$ cat config.mk
export PLATFORM = ihp-sg13g2
export DESIGN_NAME = pulse_gate_sched
export DESIGN_NICKNAME = d
export VERILOG_FILES = /design/src/rtl/pulse_gate_sched.sv
export SDC_FILE = /design/constraint.sdc
export NUM_CORES = 1
export LEC_CHECK = 0
export ABC_CLOCK_PERIOD_IN_PS = 1180
export BUFFER_PORTS_ARGS = -buffer_cell sg13g2_buf_2
export CAP_MARGIN = 20
export CORE_MARGIN = 25
export CORE_UTILIZATION = 45
export CTS_CLUSTER_SIZE = 5
export DETAILED_ROUTE_END_ITERATION = 6
export GPL_TIMING_DRIVEN = 0
export PLACE_DENSITY_LB_ADDON = 0.3
export REMOVE_ABC_BUFFERS = 1
export SYNTH_ARGS = -nofsm -noshare
export SYNTH_HDL_FRONTEND = slang
export SYNTH_SLANG_ARGS = --single-unit
$ cat constraint.sdc
create_clock -name CLK -period 1.18 [get_ports CLK]
set_input_delay 0.236 -clock CLK [delete_from_list [all_inputs] [get_ports CLK]]
set_output_delay 0.236 -clock CLK [all_outputs]
set_load 0.005 [all_outputs]
$ cat src/rtl/pulse_gate_sched.sv
// Shared pulse-line scheduler: per-channel first-trigger inhibit, round-robin grant
// of pending requests, single-cycle tagged output pulse followed by a holdoff gap.
module pulse_gate_sched #(
    parameter int N_CH   = 4,
    parameter int CH_W   = 2,
    parameter int HOLD_W = 8
) (
    input  logic              CLK,
    input  logic              R,
    input  logic [N_CH-1:0]   ARM,
    input  logic [N_CH-1:0]   TRG,
    input  logic [HOLD_W-1:0] HOLDOFF,
    output logic              POUT,
    output logic [CH_W-1:0]   PCH,
    output logic              BUSY,
    output logic [N_CH-1:0]   ACT,
    output logic [N_CH-1:0]   DROP
);

    typedef enum logic [1:0] {IDLE, FIRE, HOLD} state_t;

    state_t              state_q;
    logic [N_CH-1:0]     act_q, act_d;
    logic [N_CH-1:0]     pend_q, pend_d;
    logic [N_CH-1:0]     drop_q, drop_d;
    logic [N_CH-1:0]     grant;
    logic [CH_W-1:0]     lp_q, pch_q;
    logic [CH_W-1:0]     gnt_ch, ch_hi, ch_lo;
    logic                found_hi, found_lo, gnt_valid;
    logic [HOLD_W-1:0]   cnt_q;
    logic                pout_q;

    // Round-robin: prefer the lowest pending channel above lp, else wrap to the lowest one.
    always_comb begin
        found_hi = 1'b0;
        found_lo = 1'b0;
        ch_hi    = '0;
        ch_lo    = '0;
        for (int i = 0; i < N_CH; i++) begin
            if (pend_q[i] && (CH_W'(i) > lp_q) && !found_hi) begin
                found_hi = 1'b1;
                ch_hi    = CH_W'(i);
            end
            if (pend_q[i] && (CH_W'(i) <= lp_q) && !found_lo) begin
                found_lo = 1'b1;
                ch_lo    = CH_W'(i);
            end
        end
        gnt_ch    = found_hi ? ch_hi : ch_lo;
        gnt_valid = (state_q == IDLE) && (found_hi || found_lo);
        grant     = '0;
        for (int i = 0; i < N_CH; i++) begin
            grant[i] = gnt_valid && (gnt_ch == CH_W'(i));
        end
    end

    // A trigger that lands on the channel being granted re-requests instead of dropping.
    always_comb begin
        act_d  = act_q;
        pend_d = pend_q;
        drop_d = '0;
        for (int i = 0; i < N_CH; i++) begin
            if (!ARM[i]) begin
                act_d[i]  = 1'b0;
                pend_d[i] = 1'b0;
            end else if (TRG[i]) begin
                if (!act_q[i]) begin
                    act_d[i] = 1'b1;
                end else if (!pend_q[i]) begin
                    pend_d[i] = 1'b1;
                end else if (!grant[i]) begin
                    drop_d[i] = 1'b1;
                end
            end else if (grant[i]) begin
                pend_d[i] = 1'b0;
            end
        end
    end

    always_ff @(posedge CLK or negedge R) begin
        if (!R) begin
            state_q <= IDLE;
            act_q   <= '0;
            pend_q  <= '0;
            drop_q  <= '0;
            pout_q  <= 1'b0;
            pch_q   <= '0;
            lp_q    <= CH_W'(N_CH - 1);
            cnt_q   <= '0;
        end else begin
            act_q  <= act_d;
            pend_q <= pend_d;
            drop_q <= drop_d;
            case (state_q)
                IDLE: begin
                    if (gnt_valid) begin
                        pch_q   <= gnt_ch;
                        lp_q    <= gnt_ch;
                        pout_q  <= 1'b1;
                        state_q <= FIRE;
                    end
                end
                FIRE: begin
                    pout_q  <= 1'b0;
                    cnt_q   <= HOLDOFF;
                    state_q <= (HOLDOFF == '0) ? IDLE : HOLD;
                end
                HOLD: begin
                    if (cnt_q != '0) begin
                        cnt_q <= cnt_q - HOLD_W'(1);
                    end
                    if (cnt_q <= HOLD_W'(1)) begin
                        state_q <= IDLE;
                    end
                end
                default: begin
                    pout_q  <= 1'b0;
                    state_q <= IDLE;
                end
            endcase
        end
    end

    assign POUT = pout_q;
    assign PCH  = pch_q;
    assign BUSY = (state_q != IDLE);
    assign ACT  = act_q;
    assign DROP = drop_q;

endmodule

# == After elaboration in Yosys (flattened, before gate mapping) ==
# Index checks and enable logic that the tools add are counted.
# word_totals
register_bits,27
input_bits,18
elab_cells,145
# op_classes
addsub,1
magnitude_cmp,7
eq_ne,20
muxes,66
bitwise_logic,1
reduce_logical,36
# ops
cell,n
two-way mux 1 bit,54
"inequality test 3 x 2 -> 1 bit, second input constant",8
logical AND 1 bit,16
two-way mux 2 bit,8
case mux 8 bit (2 select lines),1
AND reduction 2 bit,8
"inequality test 2 bit, second input constant",7
"<= comparator 8 x 1 -> 1 bit, second input constant",1
zero test 8 bit,1
two-way mux 8 bit,1
nonzero test 8 bit,1
"subtractor 8 x 1 -> 8 bit, second input constant",1
"equality test 2 bit, second input constant",3
case mux 2 bit (3 select lines),1
zero test 1 bit,5
"equality test 2 x 1 -> 1 bit, second input constant",2
"greater-than comparator 2 bit, first input constant",2
"<= comparator 2 bit, first input constant",2
zero test 2 bit,2
nonzero test 2 bit,2
"greater-than comparator 1 x 2 -> 1 bit, first input constant",1
"<= comparator 1 x 2 -> 1 bit, first input constant",1
case mux 1 bit (2 select lines),1
logical OR 1 bit,1
NOT 1 bit,1

# == Longest topological paths before layout ==
# Gate-level depths: netlist (run 1).
# depth
depth_word,18
mapped_depth,7

# == Least setup slack after synthesis (run 1) ==
# No wires, ideal clock.
# synth_path
path_kind,register to register
from,register pend_q[3]
to,"register drop_q[0], in the netlist DROP[0]"
setup_ns,0.120
arrival_time_ns,0.825
path_slack_ns,0.235
path_stages_with_launch,7
path_buffers,1
synth_period_minus_slack_ns,0.945
cell_sequence,dfrbpq_1 nor2b_1 a21oi_1 o21ai_1 buf_4 or2_1 and4_1
# synth_via
elab_chain_len,11
elab_cells_between_ends,18
classes_between,10 x mux; 8 x reduce/logical
# synth_rtl
element,line,text
"start, declared",24,"logic [N_CH-1:0] pend_q, pend_d;"
"start signal, assigned",92,pend_q <= pend_d;
logical AND 1 bit (on tied branches) (2 in series),"44, 40",
two-way mux 2 bit (tied with other cells),44,if (pend_q[i] && (CH_W'(i) <= lp_q) && !found_lo) begin
two-way mux 2 bit / logical OR 1 bit (equally long branches),"49, 50",
zero test 2 bit / logical AND 1 bit (equally long branches),"53, 50",
logical AND 1 bit (*),53,grant[i] = gnt_valid && (gnt_ch == CH_W'(i));
two-way mux 1 bit (*),71,end else if (!grant[i]) begin
two-way mux 1 bit (*),69,end else if (!pend_q[i]) begin
two-way mux 1 bit (*),67,if (!act_q[i]) begin
two-way mux 1 bit (*),66,end else if (TRG[i]) begin
two-way mux 1 bit (*),63,if (!ARM[i]) begin
net drop_d[0],25,"logic [N_CH-1:0] drop_q, drop_d;"
"end signal, assigned",93,drop_q <= drop_d;
"end, declared",25,
# The timed path passes the listed nets; every way through them passes the cells marked *.
# A chain may end at the register's enable or synchronous reset.

# == Worst setup path in the final report (run 1) ==
# Ends and elaborated chain as after synthesis.

==> results of run 1 <==
cells by family (layout without fill, tap and decap cells):
| group | after synthesis | count (layout) |
|---|---|---|
| flops | 27 | 27 |
| simple gates | 65 | 65 |
| buf+inv | 17 | 58 |
| compound gates | 39 | 39 |
| mux | 3 | 3 |
how the worst max path moves through the flow:
stage | slack, ns | endpoint | from
final | 0.08 | DROP[0]$_DFF_PN0_ | pend_q[3]$_DFFE_PN0P_
after global routing | 0.002 | DROP[1]$_DFF_PN0_ | lp_q[1]$_DFFE_PN1P_
after CTS | 0.02 | DROP[0]$_DFF_PN0_ | state_q[0]$_DFFE_PN0P_
after detailed placement | -0.16 | DROP[1]$_DFF_PN0_ | state_q[0]$_DFFE_PN0P_
after global placement | -0.04 | DROP[0]$_DFF_PN0_ | pend_q[3]$_DFFE_PN0P_
after floorplan | 0.14 | DROP[1]$_DFF_PN0_ | state_q[0]$_DFFE_PN0P_
worst max-delay path: cells and delay by family, from the launching register on:
| kind | cells | cell delay (ns) |
|---|---|---|
| compound gates | 2 | 0.20 |
| buf+inv | 1 | 0.15 |
| flops | 1 | 0.24 |
| simple gates | 3 | 0.40 |
stage by stage:
stage,std cells,utilization [%]
floorplan,147,-
global placement,176,51.6
detailed placement,183,52.5
CTS,193,54.7
global route,192,55.2
finish,192,55.2
per-layer routing:
layer   up-vias  routed length, µm
Metal5        -                  0
Metal4        0                162
Metal3       28               2080
Metal2      560               2680
Metal1      637                  -
timing repair:
action	4_1_cts	5_1_grt
resized for setup	3	7
setup endpoints to repair	8	9
pin swaps	2	0
setup buffers	4	0
flip-flops by register name, indices dropped and copies added, names as in the netlist:
name     flops
ACT          4
DROP         4
PCH          2
POUT         1
cnt_q        8
lp_q         2
pend_q       4
state_q      2
synth_stat cells, types with 4 or more instances:
cell type and instances:
dfrbpq_1 27, o21ai_1 17, a21oi_1 16, inv_1 12
nor2_1 9, nor3_1 7, nand2b_1 6, and2_1 5
nor2b_1 5, or2_1 5, nand2_1 4, nor4_2 4
report_power, final:
group	total (mW)	internal [mW]	switching (mW)
sequential	1.82	1.61	0.208
combinational	0.813	0.407	0.406
clock	0.346	0.159	0.186
area by class of cell:
cell class	instances	share of cell area [%]
Clock buffer	5	2.45
Timing Repair Buffer	39	11.9
Multi-Input combinational cell	107	37.9
Clock inverter	1	0.183
Sequential cell	27	44.8
Inverter	13	2.81
==> reports/qor.csv, run 1 <==
metric;value;unit
outcome;finished clean;
Seq cells post-synth;27;
Netlist cell types;29;
pins over their fanout limit;0;
first-pass GRT wire length;7730;µm
Crit path largest cell delay;0.24;ns
Crit Path Category;reg2reg;
Layout area overhead;15.6;%
largest net degree at the start of global routing;9;
Metal2 GRT Util;11.8;%
Vias/cell;6.38;
Cells after Synth;151;
count of final setup violators;0;
Reg2Reg Launch Point;pend_q[3]$_DFFE_PN0P_;
RSZ-0062 raised after global routing;no;
Ys Warns;1;
antenna-violating nets left;0;
worst-path fanout max;8;
# Taps;0;
Metal3 usage;6.49;%
Design Area, Final;2970;µm²
leading cell type in the layout, fill and taps excluded;buf_2;
initial antenna violation count;0;
synth top area cells;dfrbpq_1, o21ai_1, a21oi_1, nor4_2, inv_1;
Clk pin slew, worst setup/hold paths;0.05;ns
total negative slack;0;ns
hold path cells;3;
Worst-Skew Late Latency;0.20;ns
Fillers;317;
Die H;126;µm
Synth Flop Type;dfrbpq_1;
worst setup margin;0.0808;ns
H-tree depth;2;
fmax;910;MHz
Hold WC Path Type;in2reg;
reg2reg end;DROP[0]$_DFF_PN0_;
dpl hpwl;3930;µm
commonest cells after routing, fill and taps aside;buf_2, dfrbpq_1, o21ai_1;
xor and xnor area share after synthesis;0;%
Slew HR;90.2;%
final hold vios;0;
FF+latch area;1330;µm²
layer with the highest usage;Metal2;
max_cap viols;0;
Post-Syn Area;2570;µm²
gr ovfl total;0;
clock sinks;27;
share of cells above drive strength 1;27.1;%
total global-route track usage;4.42;%
number of global-route vias before repair;1260;
clk buf depth;2;
Tcrit/Tclk final;93.2;%
R2R setup slack;0.08;ns
CP startpoint kind;flip-flop;
CTS tree;built;
Hold EP;ACT[1]$_DFFE_PN0P_;
area share of and/or/nand/nor cells after synthesis;26.3;%
I/O pin total;30;
Yosys top cell by area;dfrbpq_1;
core area;5380;µm²
Vias;1225;
hold_ws;0.201;ns
GPL Wtd Cong;0.499;
Final nets;211;
Worst setup EP type;flip-flop;
total CTS buffers;5;
Die ar.;15800;µm²
crit path cell chain;nor2b_1 -> a21oi_1 -> o21ai_1 -> buf_2 -> or2_1 -> and4_1;
iteration count of the initial detailed-routing pass;4;
CP required;1.26;ns
Slew Viols, Final;0;
Compound-Gate Fraction of Synth Area;14.6;%
synthesized area per cell;17.0;µm²
largest family of logic cells by synthesized area;simple AND/OR/NAND/NOR gates;
highest-delay cell along the critical path;dfrbpq_2;
power per cell area;1000;nW/µm²
Slew @ Worst Pin;0.246;ns
Starting Density;47.7;%
Clk Tree Root Cell;buf_4;
Total Wirelength;4930;µm
Synth top area share;51.6;%
Hold-fix buffers, CTS;0;
min Tclk post-route;1.10;ns
Worst Reg-to-Reg Cells;6;
port bufs;29;
# diodes;0;
pre-CTS WS;-0.164;ns
drc violations;0;
mux cell area share after synthesis;2.12;%
crit path DAT;1.18;ns
Worst VDD drop;6450;µV
die width;126;µm
DR iter-0 viols;74;
final setup skew;0.00134;ns
Leak;163;nW
Multi-input gate area;1120;µm²
Placed Area;2820;µm²
sequential fraction of the synthesis area;51.6;%
Total Power;2.98;mW
hold path start;ARM[1];
grt Metal4 use;0;%
Rows;19;
WL/cell;25.7;µm
No activity file was read; power rests on OpenSTA's default activity.
==> run 2: changes to the inputs <==
Settings changed: ABC_AREA from default to 1.
==> run 2 against run 1 <==
Sequential power down 32%. Clock skew about the same. Sequential cell count stayed put. Setup slack improved by 0.016 ns. Register-to-register slack gained 0.02 ns. Die area is 0.81% higher. Final cell count is 20% higher. Sequential share of layout area is 0.84 points lower. Synthesized cell count grew 23%. Clock-buffer cell count stayed put. Total power is 43% lower. Global-route usage down 0.31 points.
==> reports/qor.csv, run 2 <==
metric;value;unit
Slew Viols, Final;0;
Worst-Skew Late Latency;0.20;ns
placed cells;219;
Final nets;249;
Leak;162;nW
total negative slack;0;ns
gr ovfl total;0;
Yosys top cell by area;dfrbpq_1;
internal power;1.43;mW
CTS tree;built;
highest-delay cell along the critical path;dfrbpq_2;
sequential fraction of the synthesis area;50.9;%
total global-route track usage;4.11;%
# Taps;0;
# diodes;0;
Commonest cells post-synth;inv_1, dfrbpq_1, nand2_1;
RSZ-0062 raised after global routing;yes;
worst setup margin;0.0967;ns
max_cap viols;0;
most frequent cell after synthesis;inv_1;
antenna-violating nets left;0;
Synth top area share;50.9;%
drc violations;0;
Die ar.;15900;µm²
Bufs and invs on worst path;1;
Tcrit/Tclk final;91.8;%
Psw;0.256;mW
Worst setup EP type;flip-flop;
DR iter-0 viols;61;
Non-Filler Instances;230;
GPL Wtd Cong;0.503;
leading cell type in the layout, fill and taps excluded;inv_1;
final hold vios;0;
Synth Flop Type;dfrbpq_1;
Seq cells post-synth;27;
core area;5410;µm²
Design Area, Final;3020;µm²
WL/cell;19.6;µm
port bufs;29;
Clk Tree Root Cell;buf_4;
die width;126;µm
crit path DAT;1.16;ns
Vias;1217;
min Tclk post-route;1.08;ns
share of cells above drive strength 1;24.8;%
fmax;923;MHz
first-pass GRT wire length;7110;µm
count of final setup violators;0;
Starting Density;48.0;%
total CTS buffers;5;
Cells after Synth;185;
Rows;19;
number of global-route vias before repair;1242;
Layout area overhead;16.1;%
Combinational Power Share;6.1;%
pre-CTS WS;0.0450;ns
Total Wirelength;4520;µm
worst-path fanout max;8;
I/O pin total;30;
largest net degree at the start of global routing;9;
commonest cells after routing, fill and taps aside;inv_1, buf_2, dfrbpq_1;
Placed Area;2890;µm²
Clock power frac;20.5;%
post-layout util;55.8;%
Crit Path Category;reg2reg;
Vias/cell;5.29;
synth top area cells;dfrbpq_1, inv_1, a21oi_1, nand2_1, nor2_1;
Die H;126;µm
Top reg by flops;cnt_q;
clk buf depth;2;
Hold-fix buffers, CTS;0;
Netlist cell types;20;
Reg power frac;73.4;%
crit path cell chain;nor2_2 -> nand3_1 -> nand2_2 -> nand3_1 -> buf_4 -> o21ai_1 -> nor2_1 -> a21oi_1;
initial antenna violation count;0;
Slew HR;90.2;%
Ys Warns;1;
Worst path top cell family by delay;simple AND/OR/NAND/NOR gates;
outcome;finished clean;
Clk pin slew, worst setup/hold paths;0.05;ns
max reg flops;8;
dpl hpwl;3660;µm
Worst VDD drop;8080;µV
Post-Syn Area;2600;µm²
synthesized area per cell;14.1;µm²
clock sinks;27;
final setup skew;0.00132;ns
switching share of power;15.2;%
CP startpoint kind;flip-flop;
Hold WC Path Type;in2reg;
Fillers;319;
cell repeated most along the worst path;nand3_1;
Slew @ Worst Pin;0.245;ns
H-tree depth;2;
Crit path largest cell delay;0.21;ns
power per cell area;558;nW/µm²
pins over their fanout limit;0;
iteration count of the initial detailed-routing pass;4;
CP required;1.25;ns
[run 2: cells by family after synthesis]
family	count (synthesis)	synth area share [%]
flops	27	50.9
buf+inv	47	10.3
simple gates	75	25.5
compound gates	36	13.3
[run 2: final cells by class]
class,count,area (µm²),area share [%]
Clock buffer,5,72.6,2.40
Clock inverter,1,5.44,0.180
Inverter,46,254,8.41
Multi-Input combinational cell,111,1010,33.4
Sequential cell,27,1330,43.9
Timing Repair Buffer,40,352,11.7
[run 2: tightest hold or removal path, cell delays in order]
cell     delay, ns
buf_2         0.07
inv_1         0.03
a21oi_1       0.03
[run 2: repair_timing]
action | 4_1_cts | 5_1_grt
setup endpoints to repair | 0 | 8
gates resized for setup | 0 | 4
setup buffers | 0 | 5
[run 2: worst paths after layout]
path	from	cells after the start	to	slack (ns)
max	cnt_q[0]$_DFFE_PN0P_	8	cnt_q[5]$_DFFE_PN0P_	0.1
min	ARM[2]	3	ACT[2]$_DFFE_PN0P_	0.19
max reg2reg	cnt_q[0]$_DFFE_PN0P_	8	cnt_q[5]$_DFFE_PN0P_	0.1
min reg2reg	cnt_q[6]$_DFFE_PN0P_	2	cnt_q[6]$_DFFE_PN0P_	0.30
max in group asynchronous	R	3	ACT[0]$_DFFE_PN0P_	0.55
min in group asynchronous	R	3	pend_q[1]$_DFFE_PN0P_	0.51
[run 2: metal layers]
metal / GRT usage [%] / vias up / wire, µm
Metal1: - / 687 / -
Metal2: 8.82 / 522 / 2210
Metal3: 7.71 / 8 / 2250
Metal4: 0 / 0 / 59
Metal5: 0 / - / 0
[run 2: through the flow]
step           total power [mW]  hold slack, ns
5_1_grt                    1.75           0.184
3_5_place_dp               1.36           0.281
4_1_cts                    1.70           0.185
3_3_place_gp               1.35           0.285
6_report                   1.69           0.192
2_1_floorplan              1.30           0.271
[run 2: power groups by stage]
stage          clock, mW  sequential (mW)  combinational, mW
2_1_floorplan          0             1.25             0.0491
3_3_place_gp           0             1.25             0.0979
3_5_place_dp           0             1.25              0.104
4_1_cts            0.358             1.24              0.104
5_1_grt            0.393             1.24              0.117
6_report           0.346             1.24              0.103
==> run 3: changes to the inputs <==
Settings changed: CORE_UTILIZATION 45 to 55.
==> run 3 against run 2 <==
Die area decreased by 11%. Sequential power about the same. Sequential share of layout area increased by 0.63 points. Combinational power increased by 5%. Largest cell class unchanged.
==> reports/qor.csv, run 3 (synthesis results as in run 2) <==
metric;value;unit
# diodes;0;
core area;4380;µm²
worst-path fanout max;8;
Worst VDD drop;4140;µV
H-tree depth;2;
CP startpoint kind;flip-flop;
CP required;1.24;ns
Worst Reg-to-Reg Cells;7;
Hold-fix buffers, CTS;0;
port bufs;29;
Worst-Skew Late Latency;0.20;ns
dpl hpwl;4060;µm
drc violations;0;
total CTS buffers;5;
max_cap viols;0;
DR iter-0 viols;123;
crit path DAT;1.16;ns
outcome;finished clean;
commonest cells after routing, fill and taps aside;inv_1, buf_2, dfrbpq_1;
initial antenna violation count;0;
max reg flops;8;
Fillers;229;
WL/cell;22.3;µm
total global-route track usage;4.99;%
pre-CTS WS;0.00528;ns
clk buf depth;2;
Crit Path Category;reg2reg;
clock sinks;27;
Slew @ Worst Pin;0.250;ns
CTS tree;built;
antenna-violating nets left;0;
hold path cells;3;
Tcrit/Tclk final;93.1;%
Leak;101;nW
Hold WC Path Type;in2reg;
pins over their fanout limit;0;
largest net degree at the start of global routing;9;
Die ar.;14100;µm²
leading cell type in the layout, fill and taps excluded;inv_1;
Slew HR;90.0;%
min Tclk post-route;1.10;ns
RSZ-0062 raised after global routing;no;
die width;119;µm
Slew Viols, Final;0;
Final nets;248;
worst setup margin;0.0816;ns
Die H;119;µm
FF+latch area;1330;µm²
Layout area overhead;14.8;%
Rows;17;
fmax;910;MHz
# Taps;0;
Vias;1303;
Top reg by flops;cnt_q;
Clk pin slew, worst setup/hold paths;0.08;ns
Clk Tree Root Cell;buf_2;
gr ovfl total;0;
first-pass GRT wire length;7990;µm
Starting Density;59.4;%
share of cells above drive strength 1;25.8;%
power per cell area;538;nW/µm²
Total Wirelength;5100;µm
count of final setup violators;0;
Worst setup EP type;flip-flop;
final setup skew;0.00577;ns
total negative slack;0;ns
final hold vios;0;
GPL Wtd Cong;0.514;
Multi-input gate area;1010;µm²
Vias/cell;5.69;
number of global-route vias before repair;1311;
I/O pin total;30;
iteration count of the initial detailed-routing pass;4;
-- run 3: cell types whose count changed in the layout (fill, tap and decap cells not counted), sizes merged --
cell	delta
buf	-1
-- run 3: worst max-delay path, cell delays in order, from the launching register on --
cell and delay (ns):
dfrbpq_1 0.24, nor2_2 0.10, nand3_1 0.10, nand2_2 0.07
nand3_1 0.11, buf_2 0.15, a21o_1 0.14, o21ai_1 0.05
-- run 3: through the flow --
stage               hold slack, ns  power [mW]  instances  util (%)  area (µm²)
finish                       0.189        1.61        229      68.1        2980
floorplan                    0.271        1.30        184         -        2590
CTS                          0.181        1.61        226      67.4        2950
global route                 0.179        1.66        229      68.1        2980
detailed placement           0.286        1.36        219      66.0        2890
global placement             0.281        1.35        213      65.0        2850
-- run 3: where the power goes --
part / switching [mW] / internal, mW / total [mW]
combinational: 0.0650 / 0.0429 / 0.108
clock: 0.182 / 0.0882 / 0.270
sequential: 0.00976 / 1.22 / 1.23
-- run 3: cell type report --
type                            instances  share of cell area [%]
Clock buffer                            5                    1.52
Clock inverter                          1                   0.182
Inverter                               46                    8.51
Multi-Input combinational cell        111                    33.9
Sequential cell                        27                    44.6
Timing Repair Buffer                   39                    11.3
-- run 3: what timing repair did --
item                                    CTS  global route
setup buffers                             1             3
endpoints found under the setup margin    4            12
pin swaps                                 1             1
gates resized for setup                   1             5
-- run 3: worst paths after layout --
path	start	end	slack [ns]
max	cnt_q[1]$_DFFE_PN0P_	cnt_q[7]$_DFFE_PN0P_	0.08
min	ARM[2]	ACT[2]$_DFFE_PN0P_	0.19
max reg2reg	cnt_q[1]$_DFFE_PN0P_	cnt_q[7]$_DFFE_PN0P_	0.08
min reg2reg	POUT$_DFFE_PN0P_	POUT$_DFFE_PN0P_	0.31
max in group asynchronous	R	cnt_q[4]$_DFFE_PN0P_	0.58
min in group asynchronous	R	PCH[0]$_DFFE_PN0P_	0.47
-- run 3: metal layers --
metal | wire, µm | track usage, % | vias up
Metal3 | 2120 | 7.60 | 36
Metal4 | 147 | 0 | 0
Metal5 | 0 | 0 | -
Metal1 | - | - | 689
Metal2 | 2830 | 13.0 | 578
